--- src/rtl/cnt6_pkg.sv ---
// Shared constants, count type and wrap-aware next-count function for the
// six-phase sequencer.
`timescale 1ns/1ps
package cnt6_pkg;

  localparam int CNT6_MODULUS = 6;
  localparam int CNT6_QW      = 3;
  localparam int CNT6_SW      = 8;

  typedef logic [CNT6_QW-1:0] cnt_t;

  // Compare before increment so the sum never needs bit QW; any value at or
  // above the last legal state (including upset values 6/7) returns to 0.
  function automatic cnt_t cnt6_next(input cnt_t q, input int unsigned modulus);
    return (32'(q) >= (modulus - 32'd1)) ? '0 : q + cnt_t'(1);
  endfunction

endpackage

--- src/rtl/cnt6_onehot_dec.sv ---
// Combinational binary-to-one-hot decoder: o_s[i] is high iff i_q == i.
`timescale 1ns/1ps
module cnt6_onehot_dec #(
  parameter int QW = 3,
  parameter int SW = 8
) (
  input  logic [QW-1:0] i_q,
  output logic [SW-1:0] o_s
);

  generate
    for (genvar gi = 0; gi < SW; gi++) begin : g_bit
      assign o_s[gi] = (i_q == QW'(gi));
    end
  endgenerate

endmodule

--- src/rtl/cnt6.sv ---
// Free-running modulo-6 up-counter with one-hot phase strobes on S.
// Reset is asynchronous and forces Q = 0 / S = 8'h01 without a clock edge.
`timescale 1ns/1ps
module cnt6
  import cnt6_pkg::*;
#(
  parameter int MODULUS = CNT6_MODULUS,
  parameter int QW      = CNT6_QW,
  parameter int SW      = CNT6_SW
) (
  input  logic          CLK,
  input  logic          RST,
  output logic [QW-1:0] Q,
  output logic [SW-1:0] S
);

  logic [QW-1:0] r_q;
  logic [QW-1:0] w_q_next;

  assign w_q_next = cnt6_next(r_q, MODULUS);

  always_ff @(posedge CLK or posedge RST) begin
    if (RST) begin
      r_q <= '0;
    end else begin
      r_q <= w_q_next;
    end
  end

  assign Q = r_q;

  cnt6_onehot_dec #(
    .QW (QW),
    .SW (SW)
  ) u_dec (
    .i_q (r_q),
    .o_s (S)
  );

endmodule

--- config.mk ---
export PLATFORM = asap7
export DESIGN_NAME = cnt6
export DESIGN_NICKNAME = d
export VERILOG_FILES = /design/src/rtl/cnt6_pkg.sv /design/src/rtl/cnt6_onehot_dec.sv /design/src/rtl/cnt6.sv
export SDC_FILE = /design/constraint.sdc
export NUM_CORES = 1
export LEC_CHECK = 0
export BUFFER_PORTS_ARGS = -buffer_cell BUFx2_ASAP7_75t_R
export CORE_AREA = 1 1 5.1 5.3
export CORNER = WC
export DETAILED_ROUTE_END_ITERATION = 7
export DIE_AREA = 0 0 6.1 6.3
export HOLD_SLACK_MARGIN = 3.0
export PLACE_DENSITY = 0.5
export SLEW_MARGIN = 20
export SYNTH_ARGS = -nofsm -noshare
export SYNTH_HDL_FRONTEND = slang
export SYNTH_SLANG_ARGS = --single-unit
export TNS_END_PERCENT = 20
--- constraint.sdc ---
# times in ps, capacitances in fF
create_clock -name CLK -period 343 [get_ports CLK]
set_clock_uncertainty 5 [all_clocks]
set_input_delay 0 -clock CLK [delete_from_list [all_inputs] [get_ports CLK]]
set_output_delay 0 -clock CLK [all_outputs]
set_load 1 [all_outputs]
-- Yosys cells after proc, flatten, opt, wreduce, memory -nomap -nowiden
Cells that the tools add are included.
- add/sub/neg operators: 1
- muxes and demuxes: 1
- equal/unequal tests: 7
- reduce and logical (&&, ||, !) cells: 1
- order comparisons: 1
- operators by type and width (operator ; number):
    $eq A3 B3 Y1 const B ; 4
    $eq A3 B2 Y1 const B ; 2
    $add A3 B1 Y3 const B ; 1
    $eq A3 B1 Y1 const B ; 1
    $ge A3 B3 Y1 const B ; 1
    $logic_not A3 Y1 ; 1
    $mux W3 ; 1
- flip-flop bits (word level): 3
- output and inout bits: 11
- logic and storage cells: 12
- input bits: 2

-- Longest topological paths before layout
Gate-level depths: netlist of the first run.
- depth after elaboration: 2
- gate-level depth with buffers: 4

-- Modules after synthesis
From an unflattened synthesis of the first run, not the netlist that was laid out.
- cell total of the unflattened synthesis: 26
- area total of the unflattened synthesis: 3.091 µm²
- modules (own cells, without submodules) (module ; seq. area each (µm²) ; times used ; area each (µm²) ; cells each):
    cnt6 ; 1.137 ; 1 ; 2.070 ; 14
    cnt6_onehot_dec ; 0.000 ; 1 ; 1.021 ; 12

-- Worst setup path before layout of the first run
No wires, ideal clock.
- path kind: flip-flop to flip-flop
- start: register r_q[1] (netlist: Q[1])
- end: register r_q[2] (netlist: Q[2])
- period minus slack after synthesis: 261.2 ps
- slack: 81.8 ps
- buffers on the path: 1
- arrival: 222.9 ps
- setup time: 33.3 ps
- cell stages (with the launch flop): 5
- cells stage by stage: DFFASRHQNx1 > BUFx12f > INVx6 > AND3x2 > OR2x6
- longest elaborated chain between the ends: 2
- RTL lines (what ; RTL line ; source):
    start, declared ; cnt6.sv:17 ; logic [QW-1:0] r_q;
    start signal, assigned ; cnt6.sv:26 ; r_q <= w_q_next;
    $add A3 B1 Y3 or $ge A3 B3 Y1 (tied branches) ; cnt6_pkg.sv:15 ; return (32'(q) >= (modulus - 32'd1)) ? '0 : q + cnt_t'(1);
    $mux W3 * ; cnt6_pkg.sv:15 ;
    net w_q_next[2] ; cnt6.sv:18 ; logic [QW-1:0] w_q_next;
The timed path passes the listed nets; every way through them passes the cells marked *.

-- Final worst setup path of the first run
- start: register r_q[1] (netlist: Q[1])
- end: output port S[3]
- longest elaborated chain between the ends: 1
- RTL lines (what ; RTL line ; source):
    $eq A3 B2 Y1 ; cnt6_onehot_dec.sv:13 ; assign o_s[gi] = (i_q == QW'(gi));
    end, declared ; cnt6.sv:14 ; output logic [SW-1:0] S
Every way passes these cells.

==> out/results.ini, run 1 <==
[synthesis]
synth_area_um2=3.53
synth-simple-area-share=0.281
synth.ff_latch_count=3
ys_types=14
synth_comb_area_leader=buffers and inverters
ys_warn_count=1
synth-compound-area-share=0.0289
synth-xor-area-share=0.0455
syn_inst=24
yosysSeqAreaShare=0.322
postSynthAreaPerCell_um2=0.147
synthAdderAreaFrac=0

[layout]
final_common_cell=BUFx2
largest_reg_flops=3
synthToLayoutAreaGrowth_pct=45.5
drive_above_1_share=0.659
final_cell_mix=18 x BUFx2, 5 x AND3x1, 3 x DFFASRHQNx1, 3 x TIEHIx1
diodes=0
fin_nets=44

[routing]
top_layer=M5
vias=267
ant_nets=0
wl_um=61
vias_per_cell=3.76
route.m3.wl_um=33
wl_m2_um=14
first_pass_iters=1
drc_errors=0
wl_m4_um=4
wl_per_cell_um=0.859
drt-initial-drc-count=0

[floorplan]
die_h_um=6.30
coreArea_um2=16.4
io_pins=13
start_util=0.215
std_cell_rows=15
dieWidth_um=6.10
dieArea_um2=38.4

[power]
ir_drop_uv=1160
leakage_nw=80.2
power.density_nw_per_um2=3770

[setup_path]
crit_path_max_incr_delay_ps=141
worst_setup_path_start_kind=flop
timing.rr.start=Q[1]$_DFF_PP0_
endpoint_kind=primary output
crit_required_ps=338
crit_type=flop to primary output
r2r_cells=3
r2r_end=Q[2]$_DFF_PP0_
worst_ep_arrival_time_ps=295
crit_chain=INVx6 -> AND3x2 -> BUFx2
cp_slowest_cell=DFFASRHQNx1
crit_fanout=8
r2r_slack_ps=60

[sta]
setup_viol=0
slew-limit-headroom=0.563
fin_ws_ps=42.7
whs_ps=5.10
fin_crit_sh=0.876
rsz0062_at_grt=no
fin_tns_setup_ps=0
fmax_mhz=3330
worstMarginPinSlew_ps=140
hold_violations=0
period_minus_slack_ps=300
finalMaxSlewViolations=0

[clocking]
cts_buffers=3
clkLatencyLatePin_ps=49
cts_tree=done
clk_pin_slew_ps=14
ctsLongestPathBuffers=2
cts-root-buf=BUFx2
post-cts-setup-buffers=0
cts_sinks=3
cts.htree.levels=1

[hold_path]
hold_path_class=primary input to async pin

[run_status]
status=finished, final reports clean

[grt]
grt_first_pass_wirelength_um=95
grt_usage=0.0208
grt_max_degree=9
grt_pass1_vias=250
grt_overflow_total=0

[place]
port_buffers=12
place_congestion=0.457
hpwl_um=49.1
pre_cts_slack_ps=62.2

[job]
maxCapViolations=0

==> worst max-delay path by stage <==
stage                         from              to  slack [ps]  cells past startpoint
floorplan           Q[1]$_DFF_PP0_  Q[2]$_DFF_PP0_          82                      4
global placement    Q[1]$_DFF_PP0_  Q[2]$_DFF_PP0_          63                      3
detailed placement  Q[1]$_DFF_PP0_  Q[2]$_DFF_PP0_          62                      3
CTS                 Q[1]$_DFF_PP0_            S[3]          41                      3
global route        Q[1]$_DFF_PP0_            S[3]          33                      3
finish              Q[1]$_DFF_PP0_            S[3]          43                      3
==> through the flow <==
| step | power, mW | utilization | area [um^2] | instances |
|---|---|---|---|---|
| after floorplan | 0.00611 | - | 3.62 | 26 |
| after global placement | 0.00627 | 0.286 | 4.69 | 65 |
| after detailed placement | 0.00627 | 0.286 | 4.69 | 65 |
| after CTS | 0.0195 | 0.313 | 5.13 | 71 |
| after global routing | 0.0203 | 0.313 | 5.13 | 71 |
| final | 0.0194 | 0.313 | 5.13 | 71 |
==> per-layer routing <==
metal	global-route usage	vias to the layer above
M6	0	0
M4	0.0103	13
M2	0.0298	133
M1	-	102
M5	0.0261	0
M7	0	-
M3	0.0374	19
==> cell type report <==
cell class	count	area, um^2
fillers	86	11.3
clock buffers	4	0.292
well taps	30	0.875
tie cells	3	0.131
flip-flops and latches	3	1.14
multi-input cells	12	1.25
repair buffers	14	1.02
inverters	5	0.423
==> where the power goes <==
part / total [mW] / internal (mW) / switching [mW]
registers: 0.00564 / 0.00563 / 0
logic: 0.000849 / 0.000363 / 0.000416
clock network: 0.0129 / 0.00904 / 0.00383
total: 0.0194 / 0.0150 / 0.00425
==> what timing repair did <==
action                    in CTS  in global routing
hold endpoints to repair       3                  0
gates resized for setup        0                  0
hold buffers                   2                  0
==> critical path, delay by kind of cell (launching register included) <==
family,cells,cell delay (ps)
buffers and inverters,2,56
DFF,1,141
and+or+nand+nor,1,48
==> synth_stat cells <==
cell type    instances  area, um^2
OR3x1                1      0.0875
AND2x2               1      0.0875
BUFx12f              2       0.525
AND3x2               2       0.204
TIEHIx1              1      0.0437
OR2x6                1       0.175
DFFASRHQNx1          3        1.14
INVx1                2      0.0875
INVx5                1       0.102
OA21x2               1       0.102
XOR2x2               1       0.160
BUFx6f               1       0.146
AND3x1               5       0.437
INVx6                2       0.233
==> cells by family after synthesis <==
kind of cell | after synthesis
AO/OA/AOI/OAI | 1
XOR/XNOR | 1
other | 1
flip-flops | 3
AND/OR/NAND/NOR | 10
buffers and inverters | 8
(Power assumes the default switching activity.)
==> inputs of run 2 (changes only) <==
==> constraint.sdc (replaced) <==
# times in ps, capacitances in fF
create_clock -name CLK -period 290 [get_ports CLK]
set_clock_uncertainty 5 [all_clocks]
set_input_delay 0 -clock CLK [delete_from_list [all_inputs] [get_ports CLK]]
set_output_delay 0 -clock CLK [all_outputs]
set_load 1 [all_outputs]
==> run 2 against run 1 <==
Combinational power increased by 19%. Largest cell class is now buffers. Sequential share of layout area shrank 1.6 points. Power up 19%. Flip-flop and latch count stayed put.
==> out/results.ini, run 2 (same netlist as run 1, synthesis figures left out) <==
[clocking]
clk_pin_slew_ps=14  ; about the same
ctsLongestPathBuffers=2  ; unchanged
cts_resized=0  ; unchanged
cts-root-buf=BUFx2
cts.htree.levels=1  ; unchanged
cts_buffers=3  ; unchanged
clkLatencyLatePin_ps=50  ; about the same
cts_tree=done
cts_sinks=3  ; unchanged

[sta]
fin_tns_setup_ps=0  ; unchanged
finalMaxSlewViolations=0  ; unchanged
setup_viol=0  ; unchanged
hold_violations=0  ; unchanged
slew-limit-headroom=0.855  ; +0.293
period_minus_slack_ps=281
fmax_mhz=3550
rsz0062_at_grt=no
fin_crit_sh=0.970
worstMarginPinSlew_ps=46.3  ; -93.6 ps

[power]
power_uw=23.0  ; +19%
leakage_nw=91.9  ; +15%
pwr-share-clk=0.667  ; +0.002
switching_share=0.225  ; +0.00536
power.density_nw_per_um2=4160  ; +10%
seq_power_share=0.289  ; -0.002
comb_power_share=0.044  ; about the same
p_sw_uw=5.18  ; +22%
intPower_uw=17.8  ; +18%
ir_drop_uv=836  ; -28%

[floorplan]
die_h_um=6.30  ; unchanged
io_pins=13  ; unchanged
dieArea_um2=38.4  ; unchanged
coreArea_um2=16.4  ; unchanged
dieWidth_um=6.10  ; unchanged
std_cell_rows=15  ; unchanged
start_util=0.215  ; unchanged

[layout]
drive_above_1_share=0.696  ; +0.0371
diodes=0  ; unchanged
largest_reg_flops=3  ; unchanged
fillers=93  ; +8.1%
design_area_um2=5.54  ; +8.0%
final_common_cell=BUFx2
final_cell_mix=20 x BUFx2, 5 x AND3x1, 3 x DFFASRHQNx1, 3 x TIEHIx1, 3 x BUFx3
stdcell_count=76  ; +7.0%
register_area_um2=1.14  ; unchanged
fin_nets=49  ; +11%
multiInputGateArea_um2=1.25  ; unchanged
synthToLayoutAreaGrowth_pct=57.0

[grt]
grt_max_degree=9  ; unchanged
grt_usage=0.0237  ; +0.00290
grt_pass1_vias=270  ; +8.0%
grt_overflow_total=0  ; unchanged
grt_first_pass_wirelength_um=100  ; +5.3%

[setup_path]
crit_required_ps=285  ; -53 ps
worst_setup_path_start_kind=flop
r2r_end=Q[2]$_DFF_PP0_
r2r_slack_ps=28  ; -31 ps
endpoint_kind=primary output
worst_ep_arrival_time_ps=276  ; -19 ps
r2r_cells=4  ; +1
crit_fanout=4  ; -4
crit_type=flop to primary output
timing.rr.start=Q[2]$_DFF_PP0_

[job]
maxCapViolations=0  ; unchanged

[place]
hpwl_um=51.4  ; +4.7%
place_congestion=0.457  ; unchanged
dp.cells=68  ; +4.6%
port_buffers=12  ; unchanged
dpl_cell_area_um2=4.93  ; +5.0%

[routing]
ant_nets=0  ; unchanged
vias=286  ; +7.1%
vias_per_cell=3.76  ; about the same
drc_errors=0  ; unchanged
wl_per_cell_um=0.855  ; -0.45%
drt-initial-drc-count=0  ; unchanged
first_pass_iters=1  ; unchanged
wl_um=65  ; +6.6%

[run_status]
status=finished, final reports clean

[hold_path]
hold_path_class=primary input to async pin

==> run 2: final cells by class <==
class | count | area share
timing repair buffer | 19 | 0.258
tie | 3 | 0.0237
clock buffer | 4 | 0.0526
tap | 30 | 0.158
multi-input combinational | 12 | 0.226
inverter | 5 | 0.0763
sequential | 3 | 0.205
==> run 2: repair_timing <==
item / in CTS / in global routing
setup endpoints to repair: 4 / 0
hold buffers: 2 / 0
endpoints found under the hold margin: 3 / 0
setup buffers: 2 / 0
==> run 2: critical path, cell delays in order, from the launching register on <==
cell	delay [ps]
DFFASRHQNx1	92
BUFx3	46
INVx6	14
AND3x2	43
BUFx2	31
==> run 2: through the flow <==
| step | hold slack, ps | util | worst slack, ps |
|---|---|---|---|
| finish | 4.74 | 0.338 | 8.69 |
| detailed placement | 5.24 | 0.300 | 23.0 |
| global placement | 5.37 | 0.300 | 24.8 |
| global route | 4.60 | 0.338 | 0.121 |
| floorplan | -22.3 | - | 28.8 |
| CTS | 3.81 | 0.338 | 10.7 |
==> run 2: worst max-delay path by stage <==
stage / to / slack, ps / start
after CTS: S[3] / 11 / Q[1]$_DFF_PP0_
after global routing: S[4] / 0.1 / Q[2]$_DFF_PP0_
final: S[4] / 9 / Q[2]$_DFF_PP0_
after floorplan: Q[2]$_DFF_PP0_ / 29 / Q[1]$_DFF_PP0_
after global placement: S[7] / 25 / Q[2]$_DFF_PP0_
after detailed placement: S[7] / 23 / Q[2]$_DFF_PP0_
==> run 2: layer usage <==
| metal | wire, um | GRT usage | vias to the layer above |
|---|---|---|---|
| M7 | 0 | 0 | - |
| M6 | 0 | 0 | 0 |
| M5 | 10 | 0.0403 | 0 |
| M1 | - | - | 112 |
| M3 | 34 | 0.0431 | 19 |
| M2 | 16 | 0.0278 | 140 |
| M4 | 4 | 0.00688 | 15 |
==> run 2: power by group through the flow <==
stage                     Combinational [mW]  Sequential (mW)  Clock [mW]
after floorplan                     0.000456          0.00676           0
after CTS                            0.00101          0.00667      0.0157
final                                0.00101          0.00667      0.0154
after detailed placement            0.000660          0.00676           0
after global placement              0.000663          0.00676           0
after global routing                 0.00108          0.00666      0.0163
==> inputs of run 3 (changes only) <==
--- a/config.mk
+++ b/config.mk
@@ -5,7 +5,7 @@
 export SDC_FILE = /design/constraint.sdc
 export NUM_CORES = 1
 export LEC_CHECK = 0
-export BUFFER_PORTS_ARGS = -buffer_cell BUFx2_ASAP7_75t_R
+export BUFFER_PORTS_ARGS = -buffer_cell BUFx4_ASAP7_75t_R
 export CORE_AREA = 1 1 5.1 5.3
 export CORNER = WC
 export DETAILED_ROUTE_END_ITERATION = 7
==> run 3 against run 2 <==
Final area is 8.2% higher. Register-to-register slack gained 6 ps. Die area stayed put. Clock power is essentially flat. Setup slack better by 0.96 ps. Count of clock-buffer cells in the layout is the same.
==> out/results.ini, run 3 (same netlist as run 1, synthesis figures left out) <==
[run_status]
status=finished, final reports clean

[grt]
grt_max_degree=9  ; unchanged
grt_first_pass_wirelength_um=87  ; -13%
grt_pass1_vias=221  ; -18%
grt_overflow_total=0  ; unchanged
grt_usage=0.0200  ; -0.00367

[place]
hpwl_um=49.5  ; -3.7%
place_congestion=0.457  ; unchanged
port_buffers=12  ; unchanged

[sta]
setup_viol=0  ; unchanged
rsz0062_at_grt=no
hold_violations=0  ; unchanged
fin_tns_setup_ps=0  ; unchanged
fin_crit_sh=0.967  ; -0.00333
whs_ps=18.1  ; +13.3 ps
slew-limit-headroom=0.874  ; +0.0184
fmax_mhz=3570  ; +0.34%
finalMaxSlewViolations=0  ; unchanged
worstMarginPinSlew_ps=40.4  ; -5.89 ps
period_minus_slack_ps=280  ; -0.964 ps

[setup_path]
worst_ep_arrival_time_ps=275  ; about the same
cp_slowest_cell=DFFASRHQNx1
crit_family=buffers and inverters
crit_path_max_incr_delay_ps=89  ; -3 ps
endpoint_kind=primary output
crit_fanout=8  ; +4
worst_setup_path_start_kind=flop
crit_required_ps=285  ; about the same
crit_chain=BUFx6f -> INVx6 -> AND3x2 -> BUFx4
critical_path_buf_inv_count=3  ; unchanged
crit_type=flop to primary output

[clocking]
clk_pin_slew_ps=14  ; about the same
ctsLongestPathBuffers=2  ; unchanged
cts-root-buf=BUFx2
cts.htree.levels=1  ; unchanged
cts_tree=done
cts_buffers=3  ; unchanged
cts_sinks=3  ; unchanged
clkLatencyLatePin_ps=49  ; about the same

[power]
power.density_nw_per_um2=3850  ; -7.5%
switching_share=0.219  ; -0.00525
ir_drop_uv=1110  ; +33%
pwr-share-clk=0.661  ; -0.006
power_uw=23.1  ; about the same
leakage_nw=118  ; +28%
intPower_uw=17.9  ; +0.61%
seq_power_share=0.289  ; about the same
comb_power_share=0.050  ; +0.006
p_sw_uw=5.06  ; -2.3%

[floorplan]
std_cell_rows=15  ; unchanged
die_h_um=6.30  ; unchanged
dieArea_um2=38.4  ; unchanged
coreArea_um2=16.4  ; unchanged
start_util=0.215  ; unchanged
dieWidth_um=6.10  ; unchanged
io_pins=13  ; unchanged

[hold_path]
hold_path_class=primary input to async pin

[routing]
vias_per_cell=3.81  ; +1.3%
first_pass_iters=1  ; unchanged
wl_um=60  ; -7.7%
wl_per_cell_um=0.800  ; -6.5%
drc_errors=0  ; unchanged
ant_nets=0  ; unchanged
vias=286  ; unchanged
drt-initial-drc-count=0  ; unchanged

[layout]
synthToLayoutAreaGrowth_pct=69.9
largest_reg_flops=3  ; unchanged
drive_above_1_share=0.689  ; -0.00676
final_common_cell=BUFx4
fin_nets=48  ; -2.0%
diodes=0  ; unchanged
final_cell_mix=12 x BUFx4, 7 x BUFx2, 5 x AND3x1

[job]
maxCapViolations=0  ; unchanged

==> run 3: what timing repair did <==
item                                   in CTS  in global routing
endpoints found under the hold margin       3                  0
setup buffers                               1                  0
gates cloned                                0                  0
setup endpoints to repair                   3                  1
hold buffers                                2                  0
resized for setup                           0                  1
==> run 3: metrics by stage <==
stage	worst slack, ps	instance area (um^2)	cells	utilization
after CTS	6.07	5.93	75	0.362
after detailed placement	18.4	5.35	68	0.326
final	9.65	5.99	75	0.365
after global routing	2.74	5.99	75	0.365
after global placement	17.1	5.35	68	0.326
after floorplan	28.8	3.62	26	-
==> run 3: final timing paths <==
path,from,to,slack [ps],cells after the start
worst max-delay path,Q[1]$_DFF_PP0_,S[3],10,4
worst min-delay path,RST,Q[1]$_DFF_PP0_,18,4
worst max register to register,Q[1]$_DFF_PP0_,Q[2]$_DFF_PP0_,34,4
worst min register to register,Q[0]$_DFF_PP0_,Q[0]$_DFF_PP0_,122,2
max in group asynchronous,RST,Q[2]$_DFF_PP0_,247,4
min in group CLK,Q[0]$_DFF_PP0_,Q[0]$_DFF_PP0_,122,2
==> run 3: worst min-delay path, cell delays in order <==
cell and delay (ps):
BUFx2 23, BUFx4 37, BUFx2 28, INVx1 20
==> run 3: layout make-up <==
class,instances,area (um^2)
fill,92,10.4
tap,30,0.875
clock buffer,4,0.292
timing repair buffer,18,1.88
inverter,5,0.423
tie,3,0.131
multi-input combinational,12,1.25
sequential,3,1.14
==> run 3: metal layers <==
| layer | vias to the layer above | global-route usage | routed length (um) |
|---|---|---|---|
| M5 | 0 | 0.0294 | 8 |
| M1 | 110 | - | - |
| M6 | 0 | 0 | 0 |
| M4 | 13 | 0.00917 | 3 |
| M2 | 148 | 0.0339 | 19 |
| M7 | - | 0 | 0 |
| M3 | 15 | 0.0293 | 30 |
==> run 3: power by group through the flow <==
stage | sequential (mW) | combinational [mW] | clock, mW
after global routing | 0.00667 | 0.00119 | 0.0161
after detailed placement | 0.00676 | 0.000784 | 0
after CTS | 0.00667 | 0.00114 | 0.0154
final | 0.00667 | 0.00115 | 0.0152
after floorplan | 0.00676 | 0.000456 | 0
after global placement | 0.00676 | 0.000781 | 0
